$ cat config.mk
export PLATFORM = ihp-sg13g2
export DESIGN_NAME = fifo_burst_reader
export DESIGN_NICKNAME = d
export VERILOG_FILES = /design/src/rtl/fifo_burst_reader.sv
export SDC_FILE = /design/constraint.sdc
export NUM_CORES = 1
export LEC_CHECK = 0
export BUFFER_PORTS_ARGS = -buffer_cell sg13g2_buf_2
export CORE_ASPECT_RATIO = 0.8
export CORE_MARGIN = 18
export CORE_UTILIZATION = 30
export DETAILED_ROUTE_END_ITERATION = 8
export PLACE_DENSITY = 0.58
export RECOVER_POWER = 25
export SLEW_MARGIN = 20
export SYNTH_ARGS = -nofsm -noshare
export SYNTH_HDL_FRONTEND = slang
export SYNTH_SLANG_ARGS = --single-unit
$ cat constraint.sdc
create_clock -name clk -period 1.5 [get_ports clk]
set_input_delay 0.225 -clock clk [delete_from_list [all_inputs] [get_ports clk]]
set_output_delay 0.225 -clock clk [all_outputs]
set_load 0.05 [all_outputs]
$ cat src/rtl/fifo_burst_reader.sv
// fifo_burst_reader: drains a programmed burst from the 128-bit FIFO into a valid/ready stream,
// hiding the FIFO's registered read latency behind a 2-entry output buffer.
module fifo_burst_reader #(
  parameter int DATA_WIDTH = 128,
  parameter int LEN_WIDTH  = 16
) (
  input  logic                  clk,
  input  logic                  reset,
  input  logic                  i_start,
  input  logic [LEN_WIDTH-1:0]  i_len,
  output logic                  o_busy,
  output logic                  o_done,
  output logic                  o_rden,
  input  logic [DATA_WIDTH-1:0] i_rddata,
  input  logic                  i_empty,
  output logic                  o_valid,
  input  logic                  i_ready,
  output logic [DATA_WIDTH-1:0] o_data,
  output logic                  o_last
);
  typedef enum logic [1:0] {IDLE, RUN, FLUSH} state_t;
  state_t state, state_nx;
  logic [LEN_WIDTH-1:0] rd_remain, out_remain;
  logic [DATA_WIDTH-1:0] buf_q [2];
  logic head, tail, inflight, done_nx, start_ok, pop, flush_end;
  logic [1:0] occ;
  assign start_ok  = state == IDLE && i_start && i_len != '0;
  assign flush_end = state == FLUSH && out_remain == '0;
  assign pop       = o_valid && i_ready;
  assign o_valid   = occ != 2'd0;
  assign o_data    = buf_q[head];
  assign o_last    = o_valid && out_remain == LEN_WIDTH'(1);
  assign o_busy    = state != IDLE;
  // inflight is last cycle's o_rden, which also masks the one-cycle-stale empty flag
  assign o_rden    = state == RUN && rd_remain != '0 && !i_empty && !inflight &&
                     ({1'b0, occ} + {2'b0, inflight}) < 3'd2;
  always_comb begin
    state_nx = start_ok ? RUN :
               (state == RUN && rd_remain == '0) ? FLUSH :
               flush_end ? IDLE : state;
    done_nx  = (state == IDLE && i_start && i_len == '0) || flush_end;
  end
  always_ff @(posedge clk or negedge reset) begin
    if (!reset) begin
      state      <= IDLE;
      o_done     <= 1'b0;
      inflight   <= 1'b0;
      rd_remain  <= '0;
      out_remain <= '0;
      head       <= 1'b0;
      tail       <= 1'b0;
      occ        <= 2'd0;
      buf_q[0]   <= '0;
      buf_q[1]   <= '0;
    end else begin
      state    <= state_nx;
      o_done   <= done_nx;
      inflight <= o_rden;
      if (start_ok) rd_remain <= i_len;
      else if (o_rden) rd_remain <= rd_remain - 1'b1;
      if (start_ok) out_remain <= i_len;
      else if (pop && out_remain != '0) out_remain <= out_remain - 1'b1;
      if (inflight) begin
        buf_q[tail] <= i_rddata;
        tail        <= ~tail;
      end
      if (pop) head <= ~head;
      occ <= occ + {1'b0, inflight} - {1'b0, pop};
    end
  end
endmodule

* After elaboration in Yosys (flattened, before gate mapping)
Cells that the tools add are included.
** Cells by class
- Add/subtract/negate cells :: 5
- Magnitude comparators :: 4
- Equality and inequality tests :: 3
- Mux-type cells :: 13
- Bitwise gates (word level) :: 4
- Reductions and logical operators :: 28
** Operators by type and width (number)
- two-way mux 128 bit :: 4
- bitwise mux 256 bit :: 1
- demux 128 bit (select 1 bit) :: 1
- two-way mux 16 bit :: 4
- logical NOT 16 bit :: 3
- nonzero test 16 bit :: 3
- subtractor 16 x 1 -> 16 bit, second input constant :: 2
- == test 16 x 1 -> 1 bit, second input constant :: 1
- logical AND 1 bit :: 13
- nonzero test 2 bit :: 4
- two-way mux 2 bit :: 3
- >= comparator 2 bit, second input constant :: 2
- NOT 1 -> 2 bit :: 2
- adder 2 x 1 -> 3 bit :: 1
- < comparator 3 x 2 -> 1 bit, second input constant :: 1
- nonzero test 3 bit :: 1
- adder 2 x 1 -> 2 bit :: 1
- == test 2 x 1 -> 1 bit, second input constant :: 1
- == test 2 bit, second input constant :: 1
- logical NOT 1 bit :: 2
- logical NOT 2 bit :: 1
- < comparator 2 x 1 -> 1 bit, second input constant :: 1
- NOT 1 bit :: 2
- subtractor 2 x 1 -> 2 bit :: 1
- logical OR 1 bit :: 1
** Storage, ports and cells
- Bits in registers :: 296
- Input bits :: 149
- Output and inout port bits :: 133
- Logic and storage cells :: 67

* Depth between registers and ports, before layout
Gate-level depths: netlist of the first run.
- Depth after elaboration :: 7
- Gate-level depth with buffers :: 8
- Depth with buffers taken out :: 6

* Least setup slack after synthesis of the first run
No wires, ideal clock.
- Path type :: register to output
- Start :: reg out_remain[13]
- End :: out o_last
- Data arrival time :: 1132 ps
- Required time :: 1275 ps
- Path slack :: 143 ps
- Cell stages (with the launch flop) :: 6
- Buffers on the path :: 1
- Cell sequence :: dfrbpq_1 > nor3_1 > nand4_1 > buf_1 > or3_1 > nor2_1
** On the way
- Longest elaborated chain between the ends :: 2
** RTL lines
- from (decl) :: line 23 : logic [LEN_WIDTH-1:0] rd_remain, out_remain;
- from (signal assigned) :: line 61 : if (start_ok) out_remain <= i_len;
- from (signal assigned) :: line 62 : else if (pop && out_remain != '0) out_remain <= out_remain - 1'b1;
- == test 16 x 1 -> 1 bit :: line 32 : assign o_last = o_valid && out_remain == LEN_WIDTH'(1);
- logical AND 1 bit :: line 32
- to (decl) :: line 19 : output logic o_last
Every way passes these cells.

* Final worst setup path of the first run
- Start :: reg rd_remain[8]
- End :: out o_rden
** On the way
- Longest elaborated chain between the ends :: 5
** RTL lines
- from (decl) :: line 23
- from (signal assigned) :: line 59 : if (start_ok) rd_remain <= i_len;
- from (signal assigned) :: line 60 : else if (o_rden) rd_remain <= rd_remain - 1'b1;
- nonzero test 16 bit :: line 35 : assign o_rden = state == RUN && rd_remain != '0 && !i_empty && !inflight &&
- logical AND 1 bit (4 in series) :: line 35
- to (decl) :: line 13 : output logic o_rden,
Every way passes these cells.

==> impl_metrics.csv, run 1 <==
group,metric,value,unit
outcome,status,"completed",
floorplan,start_util,30.6,%
worst_setup_path,worstPathArrival,1.24,ns
timing,clock_skew,0.00904,ns
placed_design,place_area,0.0278,mm²
global_routing,grt_max_degree,9,
global_routing,grt_usage,6.57,%
floorplan,die_w,353,µm
worst_setup_path,rrSetupSlack,0.05,ns
timing,fmaxAchievable,0.684,GHz
worst_setup_path,crit_path_start_kind,"register",
worst_setup_path,crit_path_end_kind,"primary output",
timing,timing.final.crit_share,97.4,%
power_and_ir_drop,p_per_area,1210,mW/mm²
clocking,cts_tree,"built",
synth,synth.avg_cell_area,25.0,µm²
worst_setup_path,r2r-end,"rd_remain[7]",
clocking,path_clk_slew,0.03,ns
layout,diodes,0,
detailed_routing,drc,0,
detailed_routing,dr.pass1.iters,4,
job,max_cap_violations,0,
layout,drive_gt1_share,27.8,%
timing,finalSetupViolCount,0,
detailed_routing,wl_metal4,462,µm
timing,timing.final.max_slew_violations,0,
floorplan,core-area,0.0790,mm²
layout,design_area,0.0304,mm²
floorplan,dieArea,0.102,mm²
power_and_ir_drop,leakage,3270,nW
synth,ys_seq_area_share,60.0,%
power_and_ir_drop,irDropWorstVdd,14.3,mV
hold_path,hp-start,"i_rddata[7]",
worst_setup_path,crit_type,"register to primary output",
synth,synth.area.top_cells,"dfrbpq_1 (60%), mux2_1 (30%), buf_1 (1.9%), o21ai_1 (1.1%), nand3_1 (0.79%)",
detailed_routing,wl_metal3,26500,µm
detailed_routing,drt_wl_total,52800,µm
timing,hold_violations,0,
synth,synth_cell_types,31,
synth,synth_nets,1115,
hold_path,min_to,"buf_q[135]",
synth,synthFlopType,"dfrbpq_1",
detailed_routing,detail-route-antenna-nets,0,
clocking,htree_levels,3,
timing,drv_fanout,0,
synth,ys_ff_latch,296,
hold_path,holdPathStages,2,
global_routing,grt_pass1_vias,10200,
worst_setup_path,rr_startpoint,"rd_remain[6]",
clocking,cts_buffers,46,
detailed_routing,drt_iter0_markers,298,
synth,yosysTopAreaCellShare,60.0,%
clocking,cts-root-buf,"buf_16",
floorplan,num_tap_cells,0,
worst_setup_path,crit_required,1.27,ns
placed_design,hpwl,41000,µm
detailed_routing,top_layer,"Metal5",
worst_setup_path,rr_worst_depth,15,
placed_design,port-buffer-count,281,
global_routing,grt_pass1_wl,78000,µm
placed_design,preCtsSetupSlack,0.105,ns
placed_design,gp_congestion,0.572,
floorplan,fp-row-count,66,
synth,netlist_instances,966,
detailed_routing,wl_per_cell,36.8,µm
timing,fin_crit,1.46,ns
detailed_routing,vias,8980,
synth,syn-cell-area,0.0242,mm²
global_routing,antenna_found_initial,0,
layout,nFillCells,4778,
timing,maxSlewHeadroom,85.1,%
clocking,cts_max_path_buffers,3,
layout,utilization,38.4,%
clocking,cts.sinks,296,
timing,tightest_slew,0.375,ns
layout,nets,1585,
hold_path,hold_path.class,"primary input to register",
detailed_routing,metal2_length,25800,µm
detailed_routing,via_per_inst,6.25,
timing,whs,0.153,ns
timing,setup_ws,0.0387,ns
floorplan,num_io_pins,282,
clocking,cts_hold_buf,0,
synth,synth_area_leader_cell,"dfrbpq_1",
synth,yosysWarnings,1,
floorplan,die_h,290,µm
worst_setup_path,worstPathMaxFanout,5,
global_routing,overflow,0,
clocking,clock_latency,0.27,ns
layout,synthToLayoutAreaGrowth,25.7,%
timing,rsz0062_at_grt,"yes",
[placed cells by master (no fill, tap or decap), drive strengths merged]
cell    Yosys  layout
a21o        1       1
a21oi      10      10
a221oi      1       1
a22oi       9       9
and2        7       7
and3        1       1
and4        1       1
buf        68     539
dfrbpq    296     296
inv        14      14
mux2      395     395
nand2      26      26
nand2b      6       6
nand3      21      21
nand3b      5       5
nand4      11      11
nor2       14      14
nor2b       3       3
nor3       12      12
nor4       15      15
o21ai      28      28
or2         7       7
or3         3       3
or4         2       2
xnor2       5       5
xor2        5       5
[metrics by stage]
step,power [W],instances,TNS (ns)
finish,0.0366,1437,0
global route,0.0381,1437,-0.433
CTS,0.0367,1415,-0.00756
detailed placement,0.0294,1357,0
global placement,0.0293,1357,0
floorplan,0.0255,966,0
[area by class of cell]
| cell class | instances | area [µm²] | area share, % |
|---|---|---|---|
| multi-input combinational | 588 | 9120 | 30.0 |
| inverter | 14 | 78.0 | 0.257 |
| sequential | 296 | 14500 | 47.8 |
| clock buffer | 49 | 2220 | 7.32 |
| timing repair buffer | 490 | 4430 | 14.6 |
[worst max path at each step]
stage / startpoint / end / depth (start not counted)
final: rd_remain[8] / o_rden / 6
after global routing: rd_remain[6] / rd_remain[7] / 15
after CTS: rd_remain[1] / o_rden / 6
after detailed placement: i_len[9] / out_remain[14] / 8
after global placement: out_remain[13] / out_remain[1] / 6
after floorplan: out_remain[13] / o_last / 5
[kinds of logic after synthesis]
| kind of cell | after synthesis | synth area share (%) |
|---|---|---|
| AND/OR/NAND/NOR | 134 | 5.26 |
| AO/OA/AOI/OAI | 49 | 1.94 |
| buffers and inverters | 82 | 2.51 |
| flip-flops | 296 | 60.0 |
| XOR/XNOR | 10 | 0.601 |
| multiplexers | 395 | 29.7 |
[per-layer routing]
metal / track usage [%] / vias up
Metal5: 0 / -
Metal4: 0 / 2
Metal3: 12.1 / 100
Metal2: 14.3 / 4231
Metal1: - / 4647
[repair_timing]
| action | 4_1_cts | 5_1_grt |
|---|---|---|
| resized for setup | 20 | 25 |
| setup buffers | 9 | 22 |
| setup endpoints to repair | 31 | 66 |
| pin swaps | 7 | 8 |
[state kept, by name, summed over array words and instances (netlist names)]
signal / cells
buf_q: 256
out_remain: 16
rd_remain: 16
occ: 2
state: 2
head: 1
inflight: 1
o_done: 1
tail: 1
[worst max-delay path, stage by stage, from the launching register on]
cell,delay [ns]
dfrbpq_1,0.19
nor4_2,0.17
nand4_1,0.19
o21ai_1,0.18
inv_2,0.06
buf_8,0.09
buf_16,0.08
[power breakdown]
group / switching, W / internal [W] / total [W]
Clock: 0.00240 / 0.00475 / 0.00715
Sequential: 0.00128 / 0.0157 / 0.0170
Combinational: 0.00714 / 0.00531 / 0.0125
[cells in the mapped netlist, drive strengths merged, types with 5 or more instances]
library cell and n:
a21oi 10, o21ai 28, inv 14, nor4 15
xor2 5, nand2b 6, mux2 395, nand3b 5
buf 68, nand3 21, nor2 14, or2 7
and2 7, xnor2 5, nand4 11, nand2 26
nor3 12, dfrbpq 296, a22oi 9
(Power assumes the default switching activity.)
==> run 2: changes to the inputs <==
ABC_AREA = 1   (was not set)
==> impl_metrics.csv, run 2 <==
group,metric,value,unit
detailed_routing,vias,11200,
floorplan,die_w,357,µm
synth,synth.area.top_cells,"dfrbpq_1 (59%), o21ai_1 (10%), nand2_1 (9.5%), mux2_1 (9.4%), inv_1 (3.5%)",
worst_setup_path,crit_path_start_kind,"register",
worst_setup_path,worstPathArrival,1.55,ns
timing,setup_ws,-0.279,ns
layout,synthToLayoutAreaGrowth,27.8,%
global_routing,grtUsagemetal2,15.3,%
synth,synth-simple-area-share,13.9,%
synth,synth_area_leader_cell,"dfrbpq_1",
clocking,cts.sinks,296,
clocking,cts-root-buf,"buf_16",
synth,yosysTopAreaCellShare,58.7,%
timing,tightest_slew,0.287,ns
layout,final_common_cell,"nand2_1",
synth,synth_comb_area_leader,"simple AND/OR/NAND/NOR gates",
floorplan,fp-row-count,67,
synth,synth_cell_types,28,
synth,yosys-top-cells-count,"nand2_1 (322), dfrbpq_1 (296), o21ai_1 (283)",
timing,maxSlewHeadroom,88.6,%
clocking,cts_tree,"built",
detailed_routing,wl_per_cell,28.6,µm
synth,syn-cell-area,0.0247,mm²
layout,top_register,"buf_q",
worst_setup_path,worstPathMaxFanout,2,
synth,synth_compound_area_share,10.9,%
clocking,cts_buffers,46,
power_and_ir_drop,p_total,0.0393,W
placed_design,hpwl,42500,µm
synth,yosysWarnings,1,
worst_setup_path,crit_type,"register to primary output",
worst_setup_path,crit_chain,"nor2_2, nand3_1, nor3_2, nand3_1, nor3_2, nand3_1, nor3_2, nand3_1, nand2_2, inv_8, buf_16",
global_routing,overflow,0,
timing,timing.final.max_slew_violations,0,
job,max_cap_violations,0,
floorplan,num_io_pins,282,
timing,finalSetupViolCount,16,
outcome,status,"finished, violations left",
layout,reg.largest.list,"buf_q x256, out_remain x16, rd_remain x16",
timing,clock_skew,0.00535,ns
worst_setup_path,crit_top_cell,"nand3_1",
global_routing,grt_max_degree,9,
detailed_routing,dr.pass1.iters,5,
hold_path,hold_path.class,"primary input to register",
clocking,cts_max_path_buffers,3,
worst_setup_path,crit_required,1.27,ns
layout,drive_gt1_share,23.6,%
outcome,violations,"negative setup slack",
timing,drv_fanout,0,
synth,ys_ff_latch,296,
layout,diodes,0,
global_routing,grt_pass1_vias,12100,
placed_design,gp_congestion,0.539,
synth,synthFlopType,"dfrbpq_1",
synth,yosysMostFrequentCell,"nand2_1",
layout,nets,2066,
synth,netlist_instances,1410,
timing,fmaxAchievable,0.562,GHz
floorplan,dieArea,0.104,mm²
synth,synth.avg_cell_area,17.5,µm²
worst_setup_path,crit_path_end_kind,"primary output",
worst_setup_path,crit_slowest_cell,"dfrbpq_2",
timing,hold_violations,0,
detailed_routing,drc,0,
synth,ys_seq_area_share,58.7,%
global_routing,antenna_found_initial,0,
layout,largest_register_ffs,256,
floorplan,start_util,30.4,%
placed_design,preCtsSetupSlack,-0.163,ns
floorplan,num_tap_cells,0,
detailed_routing,via_per_inst,5.81,
timing,fin_crit,1.78,ns
power_and_ir_drop,p_per_area,1250,mW/mm²
clocking,clock_latency,0.27,ns
clocking,htree_levels,3,
global_routing,grt-busiest-layer,"Metal2",
floorplan,core-area,0.0811,mm²
detailed_routing,drt_wl_total,54900,µm
power_and_ir_drop,leakage,3320,nW
placed_design,port-buffer-count,281,
worst_setup_path,cpPeakStageDelay,0.18,ns
power_and_ir_drop,irDropWorstVdd,21.9,mV
global_routing,gr-usage-metal3,11.8,%
synth,synth_nets,1559,
clocking,cts_hold_buf,0,
detailed_routing,drt_iter0_markers,496,
synth,muxShareOfSynthArea,9.41,%
layout,layout_common_cells,"nand2_1 (315), dfrbpq_1 (290), o21ai_1 (283)",
synth,yosys.area_share.xor_xnor,0.882,%
clocking,path_clk_slew,0.02,ns
detailed_routing,detail-route-antenna-nets,0,
global_routing,grt_pass1_wl,83000,µm
timing,rsz0062_at_grt,"yes",
timing,timing.final.crit_share,119,%
global_routing,use_metal4,0,%
floorplan,die_h,293,µm
global_routing,grt_usage,6.70,%
==> run 2: power breakdown <==
| group | total (W) | switching [W] | internal (W) |
|---|---|---|---|
| logic | 0.0150 | 0.00912 | 0.00588 |
| registers | 0.0172 | 0.00122 | 0.0159 |
| clock network | 0.00719 | 0.00244 | 0.00475 |
| total | 0.0393 | 0.0128 | 0.0266 |
==> run 2: path summary, 6_finish.rpt <==
path	startpoint	cells past startpoint	slack, ns	endpoint
min in group asynchronous	reset	1	0.20	buf_q[35]
worst max-delay path	rd_remain[0]	11	-0.28	o_rden
worst min-delay path	i_rddata[107]	3	0.14	buf_q[107]
worst max register to register	rd_remain[0]	15	-0.25	rd_remain[3]
max in group asynchronous	reset	4	0.41	buf_q[227]
worst min register to register	tail	1	0.28	tail
==> run 2: metal layers <==
layer   wire, µm  vias up
Metal3     26200       88
Metal1         -     5854
Metal5         0        -
Metal4       503        0
Metal2     28200     5208
==> run 2: logic make-up after synthesis <==
group,after synthesis
AOI/OAI and AO/OA,295
xor gates and xnor gates,15
buffers and inverters,245
DFF,296
muxes,128
and+or+nand+nor,431
==> run 2: worst max-delay path: cells and delay by family, from the launching register on <==
kind	cells	cell delay (ns)
flops	1	0.18
simple gates	9	0.98
buf+inv	2	0.11
==> run 2: what timing repair did <==
action / in CTS / in global routing
pin swaps: 12 / 16
setup buffers: 25 / 17
resized for setup: 26 / 79
setup endpoints to repair: 44 / 104
==> run 2: layout make-up <==
cell class / count / area, µm²
flip-flops and latches: 296 / 14500
fillers: 5011 / 49500
multi-input cells: 869 / 8730
inverters: 159 / 887
repair buffers: 545 / 5190
clock buffers: 49 / 2220
==> run 2: stage by stage <==
stage | util [%] | setup TNS [ns] | area (µm²) | hold slack (ns) | instances
5_1_grt | 38.9 | -6.78 | 31500 | 0.0649 | 1918
4_1_cts | 38.5 | -4.98 | 31200 | 0.0566 | 1908
3_5_place_dp | 35.4 | -2.29 | 28700 | 0.279 | 1843
2_1_floorplan | - | -0.913 | 24700 | 0.264 | 1410
3_3_place_gp | 35.4 | -1.10 | 28700 | 0.277 | 1843
6_report | 38.9 | -3.85 | 31500 | 0.139 | 1918
==> run 3: changes to the inputs <==
BUFFER_PORTS_ARGS = not set   (was -buffer_cell sg13g2_buf_2)
DONT_BUFFER_PORTS = 1   (was not set)
PLACE_DENSITY = 0.54   (was 0.58)
==> impl_metrics.csv, run 3 (synthesized netlist as in run 2, its figures left out) <==
group,metric,value,unit
outcome,status,"finished, violations left",
layout,utilization,38.3,%
detailed_routing,dr.pass1.iters,4,
placed_design,gp_congestion,0.520,
detailed_routing,via_per_inst,6.13,
placed_design,place_area,0.0283,mm²
power_and_ir_drop,p_per_area,1350,mW/mm²
worst_setup_path,crit_path_start_kind,"register",
global_routing,antenna_found_initial,0,
clocking,cts_tree,"built",
timing,clock_skew,0.00491,ns
worst_setup_path,crit_required,1.65,ns
detailed_routing,drt_wl_total,54200,µm
floorplan,num_tap_cells,0,
power_and_ir_drop,leakage,3380,nW
worst_setup_path,crit_type,"register to register",
timing,hold_violations,0,
floorplan,start_util,30.4,%
layout,reg.largest.list,"buf_q x256, out_remain x16, rd_remain x16",
placed_design,hpwl,39700,µm
timing,drv_fanout,2,
placed_design,port-buffer-count,0,
worst_setup_path,rr_worst_depth,22,
layout,synthToLayoutAreaGrowth,25.9,%
floorplan,num_io_pins,282,
detailed_routing,vias,10500,
detailed_routing,detail-route-antenna-nets,0,
floorplan,core-area,0.0811,mm²
timing,tightest_slew,1.08,ns
floorplan,fp-row-count,67,
layout,nets,1857,
floorplan,die_h,293,µm
power_and_ir_drop,power_frac_comb,41.7,%
floorplan,die_w,357,µm
layout,final_common_cell,"nand2_1",
clocking,cts_buffers,46,
timing,fmaxAchievable,0.546,GHz
timing,finalSetupViolCount,19,
layout,layout_common_cells,"nand2_1 (307), dfrbpq_1 (290), o21ai_1 (283)",
worst_setup_path,crit_path_end_kind,"register",
layout,diodes,0,
clocking,path_clk_slew,0.03,ns
timing,maxSlewHeadroom,56.8,%
timing,timing.final.crit_share,122,%
job,max_cap_violations,0,
layout,top_register,"buf_q",
timing,timing.final.max_slew_violations,0,
global_routing,overflow,0,
outcome,violations,"max-fanout violations, negative setup slack",
timing,rsz0062_at_grt,"yes",
worst_setup_path,worstPathArrival,1.99,ns
clocking,cts.sinks,296,
timing,fin_crit,1.83,ns
power_and_ir_drop,p_int,0.0287,W
clocking,cts_max_path_buffers,3,
clocking,clock_latency,0.27,ns
clocking,cts-root-buf,"buf_16",
floorplan,dieArea,0.104,mm²
global_routing,grt_pass1_wl,80700,µm
power_and_ir_drop,netSwitchingFraction,31.3,%
clocking,cts_hold_buf,0,
power_and_ir_drop,switching_power,0.0131,W
global_routing,grt_usage,6.58,%
worst_setup_path,worstPathMaxFanout,2,
power_and_ir_drop,power.share.clock,17.2,%
detailed_routing,wl_per_cell,31.7,µm
power_and_ir_drop,irDropWorstVdd,20.6,mV
detailed_routing,drt_iter0_markers,442,
timing,setup_ws,-0.332,ns
global_routing,grt_pass1_vias,11300,
power_and_ir_drop,pwr-share-seq,41.1,%
clocking,htree_levels,3,
detailed_routing,drc,0,
hold_path,hold_path.class,"primary input to async pin",
layout,drive_gt1_share,16.3,%
global_routing,grt_max_degree,297,
layout,design_area,0.0311,mm²
layout,largest_register_ffs,256,
-- run 3: worst max-delay path, stage by stage, from the launching register on --
cell and delay (ns):
dfrbpq_2 0.18, nor2_2 0.07, nand3_1 0.14, nor3_2 0.12, buf_1 0.09, buf_1 0.06, buf_1 0.06, buf_1 0.06
buf_1 0.06, buf_2 0.07, buf_1 0.07, buf_1 0.06, buf_1 0.07, buf_1 0.06, buf_1 0.07, buf_1 0.07
buf_1 0.07, buf_1 0.07, nor2_1 0.04, o21ai_1 0.08, nand2_1 0.07, nand2_2 0.04, nand2_2 0.03
-- run 3: area by class of cell --
cell class,count,area (µm²)
clock buffer,49,2220
timing repair buffer,336,4710
fill,4971,50000
inverter,159,885
multi-input combinational,869,8760
sequential,296,14500
-- run 3: path summary, 6_finish.rpt --
path,from,end,slack (ns)
min reg2reg,buf_q[107],buf_q[107],0.28
min,reset,buf_q[24],0.06
max,rd_remain[1],rd_remain[6],-0.33
max reg2reg,rd_remain[1],rd_remain[6],-0.33
min in group clk,i_rddata[117],buf_q[245],0.08
max in group asynchronous,reset,buf_q[173],0.31
-- run 3: power by group through the flow --
stage	sequential [W]	clock (W)	combinational, W
2_1_floorplan	0.0169	0	0.00983
3_3_place_gp	0.0172	0	0.0169
3_5_place_dp	0.0172	0	0.0170
4_1_cts	0.0172	0.00732	0.0174
5_1_grt	0.0175	0.00761	0.0187
6_report	0.0172	0.00721	0.0175
-- run 3: layer usage --
metal   vias up  routed length [µm]  track usage (%)  share of wire, %
Metal4        2                 418           0.0245              0.77
Metal3       89               26800             11.9                49
Metal1     5424                   -                -                 -
Metal2     4969               27000             14.6                50
Metal5        -                   3                0            0.0055
-- run 3: metrics by stage --
stage               setup TNS [ns]  hold slack, ns  total power (W)  setup slack, ns  instances
finish                       -3.08          0.0567           0.0419           -0.332       1709
global route                 -7.49          0.0151           0.0438           -0.463       1709
CTS                          -3.17          0.0139           0.0419           -0.290       1702
detailed placement           -1.07           0.275           0.0343          -0.0816       1625
global placement            -0.757           0.276           0.0341          -0.0541       1622
floorplan                   -0.913           0.264           0.0267          -0.0853       1410
-- run 3: timing repair --
item	CTS	global route
setup buffers	46	14
pin swaps	7	21
setup endpoints to repair	119	211
gates resized for setup	31	41
cloned	0	1
endpoints found under the hold margin	0	0
